### src/rtl/parking_gate_sequencer.sv
// rtl/parking_gate_sequencer.sv - per-lane timed gate sequences with a round-robin save arbiter
// Optional feature macro: PGS_RETRIGGER_EN (a press on a busy lane restarts its sequence).
module parking_gate_sequencer #(
    parameter int CHANNELS        = 2,
    parameter int CNT_W           = 12,
    parameter int IDX_W           = 1,
    parameter int ENTRY_TICKS     = 2000,
    parameter int EXIT_SHOW_TICKS = 2000,
    parameter int EXIT_PAY_TICKS  = 2000
) (
    input  logic                  ms,
    input  logic                  rst,
    input  logic [CHANNELS-1:0]   press,
    input  logic [CHANNELS-1:0]   is_out,
    output logic [3*CHANNELS-1:0] state,
    output logic [CHANNELS-1:0]   busy,
    output logic                  save_valid,
    input  logic                  save_ready,
    output logic [IDX_W-1:0]      save_chan,
    output logic                  save_is_out,
    output logic                  overflow
);
    typedef enum logic [2:0] {
        S_IDLE  = 3'd0,
        S_ENTRY = 3'd1,
        S_SHOW  = 3'd2,
        S_PAY   = 3'd3
    } lane_state_t;

`ifdef PGS_RETRIGGER_EN
    localparam bit RETRIGGER = 1'b1;
`else
    localparam bit RETRIGGER = 1'b0;
`endif

    localparam logic [CNT_W-1:0] ENTRY_LOAD = CNT_W'(ENTRY_TICKS - 1);
    localparam logic [CNT_W-1:0] SHOW_LOAD  = CNT_W'(EXIT_SHOW_TICKS - 1);
    localparam logic [CNT_W-1:0] PAY_LOAD   = CNT_W'(EXIT_PAY_TICKS - 1);

    lane_state_t         st_q  [CHANNELS];
    lane_state_t         st_d  [CHANNELS];
    logic [CNT_W-1:0]    cnt_q [CHANNELS];
    logic [CNT_W-1:0]    cnt_d [CHANNELS];
    logic [CHANNELS-1:0] press_q, start, dir_q, dir_d, done;
    logic [CHANNELS-1:0] pend_q, pend_d, pdir_q, pdir_d;
    logic [IDX_W-1:0]    rr_q, rr_d, gnt_q, search_idx;
    logic                locked_q, ovf_d, xfer, found;

    assign start = press & ~press_q;

    always_comb begin : lane_next
        done = '0;
        for (int i = 0; i < CHANNELS; i++) begin
            st_d[i]  = st_q[i];
            cnt_d[i] = cnt_q[i];
            dir_d[i] = dir_q[i];
            if (start[i] && (st_q[i] == S_IDLE || RETRIGGER)) begin
                dir_d[i] = is_out[i];
                st_d[i]  = is_out[i] ? S_SHOW : S_ENTRY;
                cnt_d[i] = is_out[i] ? SHOW_LOAD : ENTRY_LOAD;
            end else begin
                case (st_q[i])
                    S_ENTRY, S_PAY: begin
                        if (cnt_q[i] != '0) begin
                            cnt_d[i] = cnt_q[i] - 1'b1;
                        end else begin
                            st_d[i] = S_IDLE;
                            done[i] = 1'b1;
                        end
                    end
                    S_SHOW: begin
                        if (cnt_q[i] != '0) begin
                            cnt_d[i] = cnt_q[i] - 1'b1;
                        end else begin
                            st_d[i]  = S_PAY;
                            cnt_d[i] = PAY_LOAD;
                        end
                    end
                    default: ;
                endcase
            end
        end
    end

    // First pending lane at or after rr, searched cyclically.
    always_comb begin : rr_search
        search_idx = '0;
        found      = 1'b0;
        for (int k = 0; k < CHANNELS; k++) begin
            if (!found && pend_q[(int'(rr_q) + k) % CHANNELS]) begin
                found      = 1'b1;
                search_idx = IDX_W'((int'(rr_q) + k) % CHANNELS);
            end
        end
    end

    // A presented but unaccepted request stays locked until it transfers.
    assign save_valid  = |pend_q;
    assign save_chan   = locked_q ? gnt_q : search_idx;
    assign save_is_out = save_valid & pdir_q[save_chan];
    assign xfer        = save_valid & save_ready;

    always_comb begin : save_next
        pend_d = pend_q;
        pdir_d = pdir_q;
        ovf_d  = overflow;
        rr_d   = rr_q;
        if (xfer) begin
            pend_d[save_chan] = 1'b0;
            rr_d = (int'(save_chan) == CHANNELS - 1) ? '0 : save_chan + 1'b1;
        end
        for (int i = 0; i < CHANNELS; i++) begin
            if (done[i]) begin
                if (pend_d[i]) begin
                    ovf_d = 1'b1;
                end else begin
                    pend_d[i] = 1'b1;
                    pdir_d[i] = dir_q[i];
                end
            end
        end
    end

    always_ff @(posedge ms or posedge rst) begin
        if (rst) begin
            for (int i = 0; i < CHANNELS; i++) begin
                st_q[i]  <= S_IDLE;
                cnt_q[i] <= '0;
            end
            press_q  <= '0;
            dir_q    <= '0;
            pend_q   <= '0;
            pdir_q   <= '0;
            rr_q     <= '0;
            gnt_q    <= '0;
            locked_q <= 1'b0;
            overflow <= 1'b0;
        end else begin
            for (int i = 0; i < CHANNELS; i++) begin
                st_q[i]  <= st_d[i];
                cnt_q[i] <= cnt_d[i];
            end
            press_q  <= press;
            dir_q    <= dir_d;
            pend_q   <= pend_d;
            pdir_q   <= pdir_d;
            rr_q     <= rr_d;
            gnt_q    <= save_chan;
            locked_q <= save_valid & ~save_ready;
            overflow <= ovf_d;
        end
    end

    always_comb begin : pack_outputs
        state = '0;
        busy  = '0;
        for (int i = 0; i < CHANNELS; i++) begin
            state[3*i +: 3] = st_q[i];
            busy[i]         = (st_q[i] != S_IDLE);
        end
    end
endmodule

### config.mk
export PLATFORM = asap7
export DESIGN_NAME = parking_gate_sequencer
export DESIGN_NICKNAME = d
export VERILOG_FILES = /design/src/rtl/parking_gate_sequencer.sv
export SDC_FILE = /design/constraint.sdc
export NUM_CORES = 1
export LEC_CHECK = 0
export ABC_AREA = 1
export BUFFER_PORTS_ARGS = -buffer_cell BUFx2_ASAP7_75t_R
export CAP_MARGIN = 15
export CORE_UTILIZATION = 56
export CORNER = TC
export CTS_BUF_LIST = BUFx2_ASAP7_75t_R
export DETAILED_ROUTE_END_ITERATION = 12
export PLACE_DENSITY = 0.79
export SLEW_MARGIN = 20
export SYNTH_ARGS = -nofsm -noshare
export SYNTH_HDL_FRONTEND = slang
export SYNTH_SLANG_ARGS = --single-unit
### constraint.sdc
# times in ps, capacitances in fF
create_clock -name ms -period 260 [get_ports ms]
set_input_delay 78 -clock ms [delete_from_list [all_inputs] [get_ports ms]]
set_output_delay 78 -clock ms [all_outputs]
set_load 3 [all_outputs]
==> results of run 1 <==
## layer usage
metal  GRT usage, %  share of wire [%]
M2             16.9                 37
M3             15.5                 52
M4             1.86                8.1
M5             2.37                2.2
M6                0                  0
M7                0                  0
## kinds of logic (layout without fill, tap and decap cells)
| family | Yosys count | count (layout) | share of synthesized area, % |
|---|---|---|---|
| AOI/OAI and AO/OA | 58 | 58 | 19.2 |
| xor gates and xnor gates | 14 | 14 | 6.43 |
| buffers and inverters | 45 | 129 | 7.01 |
| DFF | 40 | 40 | 43.4 |
| other | 2 | 42 | 0.250 |
| and+or+nand+nor | 85 | 85 | 23.7 |
## power by group
group | switching [uW] | internal (uW)
Combinational | 9.79 | 2.28
Sequential | 0.728 | 138
Clock | 63.7 | 24.5
## repair_timing
item,in CTS,in global routing
setup buffers,14,12
resized for setup,22,13
hold buffers,0,0
pin swaps,14,21
setup endpoints to repair,14,30
## critical path, stage by stage (launching register included)
cell	delay, ps
DFFASRHQNx1	71
INVx1	16
NAND2x1	11
AOI22x1	20
INVx2	11
AO21x1	23
AOI21x1	14
BUFx3	22
## worst paths after layout
kind	endpoint	slack (ps)	startpoint	depth (start not counted)
setup / recovery	save_is_out	-63	pend_q[0]	7
hold / removal	press_q[0]	17	press[0]	1
setup reg to reg	cnt_q[7]	-1	state[3]	8
hold reg to reg	cnt_q[23]	55	cnt_q[23]	1
max in group asynchronous	cnt_q[9]	169	rst	3
min in group asynchronous	pdir_q[1]	55	rst	3
## final cells by class
cell class / instances / area [sq um] / share of cell area, %
Clock buffer: 5 / 0.365 / 0.780
Clock inverter: 3 / 0.219 / 0.468
Inverter: 39 / 2.04 / 4.37
Multi-Input combinational cell: 157 / 17.9 / 38.3
Sequential cell: 40 / 15.2 / 32.4
Tap cell: 56 / 1.63 / 3.49
Tie cell: 42 / 1.84 / 3.93
Timing Repair Buffer: 82 / 7.58 / 16.2
## state kept, by name (all words and copies together), names as in the netlist
register / flops
state: 4
gnt_q: 1
rr_q: 1
press_q: 2
overflow: 1
cnt_q: 24
pdir_q: 2
locked_q: 1
dir_q: 2
pend_q: 2
## stage by stage
stage / hold WS, ps / util, % / total power [uW] / TNS (ps)
global placement: 56.4 / 72.3 / 155 / 0
detailed placement: 57.7 / 72.3 / 155 / -10.7
CTS: 15.5 / 76.1 / 239 / -216
floorplan: 54.3 / - / 153 / -244
global route: 13.1 / 79.0 / 246 / -304
finish: 16.9 / 79.0 / 239 / -141
## cell usage in the layout (no fill, tap or decap), types with 3 or more instances in the layout
cell type / Yosys / layout
DFFASRHQNx1: 40 / 40
BUFx3: 1 / 65
OA21x2: 6 / 6
BUFx6f: 2 / 9
TIEHIx1: 1 / 40
INVx4: 3 / 5
NOR2x2: 2 / 5
NAND2x1: 38 / 36
BUFx2: 3 / 13
INVx1: 35 / 27
OR3x1: 4 / 4
AND2x2: 3 / 3
NOR2x1: 23 / 20
XOR2x2: 11 / 11
NAND2x2: 3 / 5
AOI22x1: 9 / 9
INVx2: 1 / 6
AO21x1: 14 / 14
INVx3: 0 / 4
AOI21x1: 12 / 12
XNOR2x2: 3 / 3
OAI21x1: 15 / 15
==> flow_metrics.py, run 1 <==
metrics = {
    "die": {
        "dieHeight_microns": 9.90,
        "ios": 19,
        "rows": 28,
        "start_util_pct": 59.0,
        "core-area_sq_um": 59.2,
        "dieArea_sq_um": 98.0,
        "die_w_microns": 9.90,
    },
    "finish": {
        "num_antenna_cells": 0,
        "fill_cells": 277,
        "layout-drive-gt1-share_pct": 38.6,
        "fin_nets": 374,
        "final_cells": 424,
        "design_area_sq_um": 46.7,
        "syn_to_final_growth_pct": 33.8,
    },
    "sta": {
        "max_slew.worst_pin.slew_ps": 124,
        "rsz0062_at_grt": "true",
        "finalWorstSetupSlack_ps": -62.8,
        "min_period_ps": 323,
        "final.setup_skew_ps": 5.73,
        "fmax_mhz": 3100,
        "setup_viol": 11,
        "relSlewSlack_pct": 61.2,
        "fin_crit_sh_pct": 124,
        "maxSlewViolCount": 0,
        "finalHoldViolCount": 0,
    },
    "global_routing": {
        "grt.total_usage_pct": 7.51,
        "grt_pass1_wl_microns": 963,
        "grt_pass1_vias": 2293,
        "grt_overflow": 0,
        "grt_max_degree": 41,
    },
    "placed_design": {
        "place_hpwl_microns": 432,
        "detailedPlace.worstSlack_ps": -3.59,
        "placed_cells": 390,
        "gp_congestion": 0.543,
        "dpl_cell_area_sq_um": 42.8,
        "port_buffers": 16,
    },
    "power": {
        "power.leakage_uw": 0.0489,
        "power-per-cell-area_nw_per_um2": 5110,
        "ir_drop_mv": 2.05,
    },
    "synth": {
        "syn_area_per_cell_sq_um": 0.143,
        "ys_seq_elements": 40,
        "synth_top_cell_by_area": "DFFASRHQNx1",
        "async_flop_share_pct": 100,
        "synth_top_cells_by_count": "DFFASRHQNx1 (40), NAND2x1 (38), INVx1 (35), NOR2x1 (23), OAI21x1 (15)",
        "syn_inst": 244,
        "synthTopCellsByArea": "DFFASRHQNx1 (43%), NAND2x1 (9.5%), NOR2x1 (5.8%), XOR2x2 (5.1%), OAI21x1 (5.0%)",
        "yosysUniqueCellTypes": 29,
        "ys_seq_area_share_pct": 43.4,
        "synth-main-ff-cell": "DFFASRHQNx1",
        "synth_area_sq_um": 34.9,
        "synth_top_area_share_pct": 43.4,
        "yosysMostFrequentCell": "DFFASRHQNx1",
        "yosysWarnings": 1,
    },
    "route": {
        "wl_m4_microns": 48,
        "wl_per_cell_microns": 1.39,
        "dr_wl_m3_microns": 307,
        "drc": 0,
        "vias": 2440,
        "ant_nets": 0,
        "viasPerCell": 5.75,
        "drt-m2-wl_microns": 220,
        "wl_microns": 589,
        "drt_iter0_drc": 35,
        "firstDrtPassIters": 2,
    },
    "worst_setup_path": {
        "startpoint_type": "register",
        "cp.required_ps": 182,
        "crit_fanout": 2,
        "arrival_ps": 245,
        "critPathCaptureType": "output port",
        "critPathKind": "reg2out",
    },
    "flow_run": {
        "drv_cap": 0,
    },
    "clock_tree": {
        "cts_max_path_buffers": 2,
        "cts_buffers": 5,
        "worstSkewPairLatency_ps": 56,
        "cts_tree": "done",
        "htreeDepth": 2,
        "cts-root-buf": "BUFx2",
        "clkTransAtPathRegs_ps": 39,
        "cts_sinks": 40,
    },
    "run_status": {
        "outcome": "complete, but fails checks",
        "violations": "setup timing",
    },
    "worst_hold_path": {
        "hold_class": "in2reg",
    },
}
No activity file was read; power rests on OpenSTA's default activity.
==> run 2, diff against run 1 <==
==> config.mk (replaced) <==
export PLATFORM = asap7
export DESIGN_NAME = parking_gate_sequencer
export DESIGN_NICKNAME = d
export VERILOG_FILES = /design/src/rtl/parking_gate_sequencer.sv
export SDC_FILE = /design/constraint.sdc
export NUM_CORES = 1
export LEC_CHECK = 0
export CAP_MARGIN = 15
export CORE_UTILIZATION = 58
export CORNER = TC
export CTS_BUF_LIST = BUFx2_ASAP7_75t_R
export DETAILED_ROUTE_END_ITERATION = 12
export DONT_BUFFER_PORTS = 1
export PLACE_DENSITY = 0.78
export SLEW_MARGIN = 20
export SYNTH_ARGS = -nofsm -noshare
export SYNTH_HDL_FRONTEND = slang
export SYNTH_SLANG_ARGS = --single-unit
==> run 2 against run 1 <==
The flow still finishes with violations (setup timing). Clock skew increased by 0.55 ps. First-iteration DRC count rose by 51%. Global-route usage up 0.81 points. Core utilization decreased by 0.57 points. Clock-buffer cell count is 2 higher. Clock power decreased by 3.2%. Critical path depth is 2 lower. Non-clock buffer count shrank 18. Critical path type unchanged. Highest routed layer unchanged.
==> flow_metrics.py, run 2 <==
metrics = {
    "finish": {
        "regArea_sq_um": 15.2,
        "top_register": "cnt_q",
        "num_antenna_cells": 0,
        "largest_register_ffs": 24,
        "final_cell_mix": "BUFx3 (54), DFFASRHQNx1 (40), TIEHIx1 (40), INVx1 (21), AND3x1 (17)",
        "syn_to_final_growth_pct": 31.6,
        "layout-drive-gt1-share_pct": 38.4,
        "fin_nets": 324,
        "final_common_cell": "BUFx3",
        "design_area_sq_um": 42.3,
        "fill_cells": 276,
        "multi_input_area_sq_um": 15.9,
        "final_util_pct": 78.4,
    },
    "clock_tree": {
        "htreeDepth": 2,
        "cts_tree": "done",
        "cts-root-buf": "BUFx2",
        "cts_sinks": 40,
        "clkTransAtPathRegs_ps": 38,
        "cts_max_path_buffers": 2,
        "worstSkewPairLatency_ps": 54,
        "cts_buffers": 5,
    },
    "worst_setup_path": {
        "startpoint_type": "register",
        "critPathKind": "reg2out",
        "critPathCaptureType": "output port",
        "cp.required_ps": 182,
        "crit_fanout": 4,
        "arrival_ps": 244,
    },
    "sta": {
        "fin_crit_sh_pct": 124,
        "fmax_mhz": 3100,
        "finalWorstSetupSlack_ps": -62.4,
        "rsz0062_at_grt": "true",
        "maxSlewViolCount": 0,
        "setup_viol": 2,
        "min_period_ps": 322,
        "final.setup_skew_ps": 6.28,
        "relSlewSlack_pct": 60.7,
        "finalHoldViolCount": 0,
        "max_slew.worst_pin.slew_ps": 126,
    },
    "placed_design": {
        "port_buffers": 0,
        "dpl_cell_area_sq_um": 39.0,
        "gp_congestion": 0.580,
        "place_hpwl_microns": 430,
    },
    "route": {
        "vias": 2399,
        "ant_nets": 0,
        "firstDrtPassIters": 4,
        "wl_per_cell_microns": 1.59,
        "viasPerCell": 6.45,
        "drt_iter0_drc": 53,
        "wl_microns": 591,
        "drc": 0,
    },
    "synth": {
        "synth-main-ff-cell": "DFFASRHQNx1",
        "yosysWarnings": 1,
        "syn_inst": 211,
        "ys_seq_area_share_pct": 47.2,
        "syn_area_per_cell_sq_um": 0.152,
        "ys_seq_elements": 40,
        "synth_top_cells_by_count": "DFFASRHQNx1 (40), INVx1 (24), AND3x1 (18), AOI21x1 (13), NAND2x1 (13)",
        "synth_area_sq_um": 32.1,
        "async_flop_share_pct": 100,
        "synthTopCellsByArea": "DFFASRHQNx1 (47%), AND3x1 (4.9%), AOI21x1 (4.7%), NAND2x1 (3.5%), INVx1 (3.3%)",
        "synth_top_area_share_pct": 47.2,
        "yosysUniqueCellTypes": 35,
        "synth_top_cell_by_area": "DFFASRHQNx1",
        "yosysMostFrequentCell": "DFFASRHQNx1",
    },
    "flow_run": {
        "drv_cap": 0,
    },
    "global_routing": {
        "grt_max_degree": 41,
        "grt_pass1_wl_microns": 958,
        "grt_pass1_vias": 2169,
        "grt.total_usage_pct": 8.31,
        "grt_overflow": 0,
    },
    "die": {
        "core-area_sq_um": 53.9,
        "dieHeight_microns": 9.44,
        "ios": 19,
        "die_w_microns": 9.44,
        "rows": 27,
        "dieArea_sq_um": 89.2,
        "start_util_pct": 59.6,
    },
    "worst_hold_path": {
        "hold_class": "in2reg",
    },
    "power": {
        "ir_drop_mv": 3.26,
        "power-per-cell-area_nw_per_um2": 10200,
        "power.leakage_uw": 0.0402,
    },
    "run_status": {
        "outcome": "complete, but fails checks",
        "violations": "setup timing",
    },
}
==> run 2: changes by cell type after synthesis, moves of 5 or more <==
cell / previous run / this run
OAI21x1: 15 / 9
OR2x2: 1 / 6
XOR2x2: 11 / 5
INVx1: 35 / 24
NAND2x1: 38 / 13
AOI22x1: 9 / 3
NOR2x1: 23 / 7
AND2x2: 3 / 9
OA211x2: 0 / 5
AND4x1: 0 / 5
AND3x1: 3 / 18
==> run 2: per-layer routing <==
metal  routed length (microns)  GRT usage (%)
M2                         202           17.5
M7                           0              0
M4                          60           2.31
M6                           0              0
M5                          14           2.37
M3                         314           18.2
==> run 2: per-stage QoR <==
step,setup slack (ps),setup TNS [ps],power (uW),instances,hold WS (ps)
after global placement,-8.48,-13.6,332,341,59.0
after global routing,-71.6,-153,444,372,14.2
after floorplan,-32.3,-85.8,301,251,56.1
after detailed placement,-9.23,-15.1,334,341,59.5
final,-62.4,-118,430,372,17.5
after CTS,-62.6,-118,423,358,0.651
==> run 2: cell families after synthesis <==
logic type                after synthesis  synth area share (%)
AOI/OAI and AO/OA                      57                  21.1
DFF                                    40                  47.2
xor gates and xnor gates                6                  2.99
other                                   2                 0.272
and+or+nand+nor                        76                  23.6
buffers and inverters                  30                  4.81
==> run 2: worst paths after layout <==
| kind | depth (start not counted) | endpoint | slack (ps) | from |
|---|---|---|---|---|
| worst min register to register | 1 | pdir_q[0] | 58 | dir_q[0] |
| worst min-delay path | 1 | press_q[1] | 17 | press[1] |
| worst max-delay path | 5 | save_is_out | -62 | pend_q[1] |
| max in group asynchronous | 2 | cnt_q[9] | 181 | rst |
| min in group asynchronous | 2 | rr_q | 41 | rst |
| worst max register to register | 5 | cnt_q[9] | 0.7 | cnt_q[4] |
==> run 2: where the power goes <==
part / internal (uW) / switching (uW)
Clock: 28.2 / 57.2
Sequential: 178 / 21.1
Combinational: 70.3 / 74.7
Total: 277 / 153
==> run 2: final cells by class <==
class,instances,area share [%]
Clock buffer,7,1.21
Clock inverter,1,0.138
Inverter,25,2.79
Multi-Input combinational cell,139,37.7
Sequential cell,40,35.9
Tap cell,54,3.72
Tie cell,42,4.34
Timing Repair Buffer,64,14.3
==> run 2: what timing repair did <==
action | CTS | global route
gates cloned | 0 | 0
setup buffers | 9 | 14
pin swaps | 6 | 11
hold endpoints to repair | 0 | 2
gates resized for setup | 13 | 5
hold buffers | 0 | 2
setup endpoints to repair | 11 | 11
==> run 2: worst max-delay path, stage by stage (launching register included) <==
cell and delay, ps:
DFFASRHQNx1 66, INVx1 13, OA211x2 38, OR2x2 29, NAND2x1 11, OA211x2 35
==> run 3, diff against run 2 <==
--- a/config.mk
+++ b/config.mk
@@ -6,12 +6,12 @@
 export NUM_CORES = 1
 export LEC_CHECK = 0
 export CAP_MARGIN = 15
-export CORE_UTILIZATION = 58
+export CORE_UTILIZATION = 65
 export CORNER = TC
 export CTS_BUF_LIST = BUFx2_ASAP7_75t_R
 export DETAILED_ROUTE_END_ITERATION = 12
 export DONT_BUFFER_PORTS = 1
-export PLACE_DENSITY = 0.78
+export PLACE_DENSITY = 0.83
 export SLEW_MARGIN = 20
 export SYNTH_ARGS = -nofsm -noshare
 export SYNTH_HDL_FRONTEND = slang
==> constraint.sdc (replaced) <==
# times in ps, capacitances in fF
create_clock -name ms -period 390 [get_ports ms]
set_input_delay 117 -clock ms [delete_from_list [all_inputs] [get_ports ms]]
set_output_delay 117 -clock ms [all_outputs]
set_load 3 [all_outputs]
==> run 3 against run 2 <==
The run now ends clean. Cell count fell by 18%. Setup slack improved by 73 ps. Worst hold slack improved by 23 ps. Core utilization fell by 2.5 points. Sequential power fell by 29%. Register-to-register slack improved by 82 ps. Die area fell by 8.5%. Sequential share of layout area rose by 6.6 points. Non-clock buffer count fell by 62. Routed wire length fell by 15%. Via count fell by 15%. Critical endpoint unchanged. Largest cell class unchanged.
==> flow_metrics.py, run 3 (synthesis results as in run 2) <==
metrics = {
    "sta": {
        "finalHoldViolCount": 0,
        "min_period_ps": 380,
        "max_slew.worst_pin.slew_ps": 114,
        "holdWs_ps": 40.9,
        "final.setup_skew_ps": 5.96,
        "setup_viol": 0,
        "fin_crit_sh_pct": 97.3,
        "fmax_mhz": 2630,
        "rsz0062_at_grt": "false",
        "relSlewSlack_pct": 64.3,
        "setup-tns-final_ps": 0,
        "maxSlewViolCount": 0,
    },
    "power": {
        "power.leakage_uw": 0.0263,
        "ir_drop_mv": 1.65,
        "seq_power_share_pct": 54.9,
        "power_uw": 259,
        "pwr-share-clk_pct": 21.0,
        "p_comb_share_pct": 24.2,
        "internal-power_uw": 161,
        "p_sw_uw": 97.8,
        "power-per-cell-area_nw_per_um2": 7250,
        "swShare_pct": 37.8,
    },
    "clock_tree": {
        "hold_buffers": 0,
        "cts_buffers": 5,
        "cts-root-buf": "BUFx2",
        "worstSkewPairLatency_ps": 55,
        "cts_sinks": 40,
        "clkTransAtPathRegs_ps": 35,
        "htreeDepth": 2,
        "cts_tree": "done",
        "cts_max_path_buffers": 2,
    },
    "worst_setup_path": {
        "arrival_ps": 263,
        "critPathKind": "reg2out",
        "rr_worst_depth": 5,
        "r2r_setup_slack_ps": 83,
        "critPathCaptureType": "output port",
        "crit_fanout": 5,
        "cp.required_ps": 273,
        "r2r_end": "cnt_q[9]",
        "startpoint_type": "register",
        "r2r_start": "cnt_q[0]",
    },
    "finish": {
        "final_cell_mix": "DFFASRHQNx1 (40), TIEHIx1 (40), INVx1 (24), AND3x1 (18)",
        "design_area_sq_um": 35.7,
        "largest_register_ffs": 24,
        "final_util_pct": 75.9,
        "syn_to_final_growth_pct": 11.1,
        "fin_nets": 262,
        "layout-drive-gt1-share_pct": 19.9,
        "top_register": "cnt_q",
        "num_antenna_cells": 0,
    },
    "route": {
        "dr_wl_m3_microns": 260,
        "drc": 0,
        "ant_nets": 0,
        "firstDrtPassIters": 3,
        "drt_iter0_drc": 49,
        "vias": 2028,
        "wl_microns": 505,
        "viasPerCell": 6.63,
        "drt-m2-wl_microns": 179,
        "wl_per_cell_microns": 1.65,
        "wl_m4_microns": 50,
    },
    "global_routing": {
        "grt-busiest-layer": "M2",
        "use_m2_pct": 18.2,
        "grt.total_usage_pct": 8.14,
        "grt_pass1_vias": 1823,
        "use_m4_pct": 2.29,
        "grt_overflow": 0,
        "grt_pass1_wl_microns": 820,
        "grt_max_degree": 41,
        "m3_usage_pct": 16.6,
    },
    "die": {
        "start_util_pct": 68.3,
        "ios": 19,
        "core-area_sq_um": 47.0,
        "rows": 25,
        "dieHeight_microns": 9.03,
        "die_w_microns": 9.03,
        "dieArea_sq_um": 81.6,
    },
    "placed_design": {
        "port_buffers": 0,
        "dpl_cell_area_sq_um": 35.0,
        "gp_congestion": 0.559,
        "place_hpwl_microns": 373,
    },
    "run_status": {
        "outcome": "completed",
    },
    "worst_hold_path": {
        "holdPathStages": 0,
        "whs_endpoint": "press_q[1]",
        "hold_class": "in2reg",
        "min_from": "press[1]",
    },
    "flow_run": {
        "drv_cap": 0,
    },
}
-- run 3: worst max-delay path, stage by stage, from the launching register on --
cell,delay [ps]
DFFASRHQNx1,65
INVx1,17
OA211x2,46
OR2x6,34
NAND2x1,11
OA211x2,35
-- run 3: per-stage QoR --
stage | worst slack (ps) | cells
floorplan | 50.8 | 251
global placement | 62.1 | 297
detailed placement | 60.1 | 297
CTS | 3.73 | 306
global route | 1.67 | 306
finish | 10.5 | 306
-- run 3: how the worst max path moves through the flow --
stage,end,slack (ps),from
3_3_place_gp,save_is_out,62,pend_q[1]
5_1_grt,save_is_out,2,pend_q[1]
2_1_floorplan,save_is_out,51,pend_q[1]
6_report,save_is_out,10,pend_q[1]
4_1_cts,save_is_out,4,pend_q[1]
3_5_place_dp,save_is_out,60,pend_q[1]
-- run 3: final cells by class --
| class | count | area, sq um |
|---|---|---|
| multi-input cells | 139 | 15.4 |
| flip-flops and latches | 40 | 15.2 |
| fillers | 244 | 11.3 |
| tie cells | 42 | 1.84 |
| well taps | 50 | 1.46 |
| inverters | 25 | 1.11 |
| clock buffers | 5 | 0.365 |
| clock inverters | 3 | 0.175 |
| repair buffers | 2 | 0.175 |
-- run 3: what timing repair did --
action	in CTS	in global routing
endpoints found under the setup margin	1	1
setup buffers	1	0
pin swaps	0	0
gates resized for setup	0	1
cloned	0	0
-- run 3: power by group through the flow --
| stage | combinational, uW | sequential [uW] | clock, uW |
|---|---|---|---|
| detailed placement | 62.3 | 145 | 0 |
| finish | 62.6 | 142 | 54.3 |
| global placement | 60.9 | 145 | 0 |
| CTS | 62.4 | 142 | 55.0 |
| global route | 65.5 | 143 | 58.4 |
| floorplan | 57.1 | 142 | 0 |
-- run 3: layer usage --
metal	vias to the layer above	share of wire, %
M2	1113	35
M7	-	0
M1	778	-
M3	120	51
M5	0	2.8
M6	0	0
M4	17	9.9
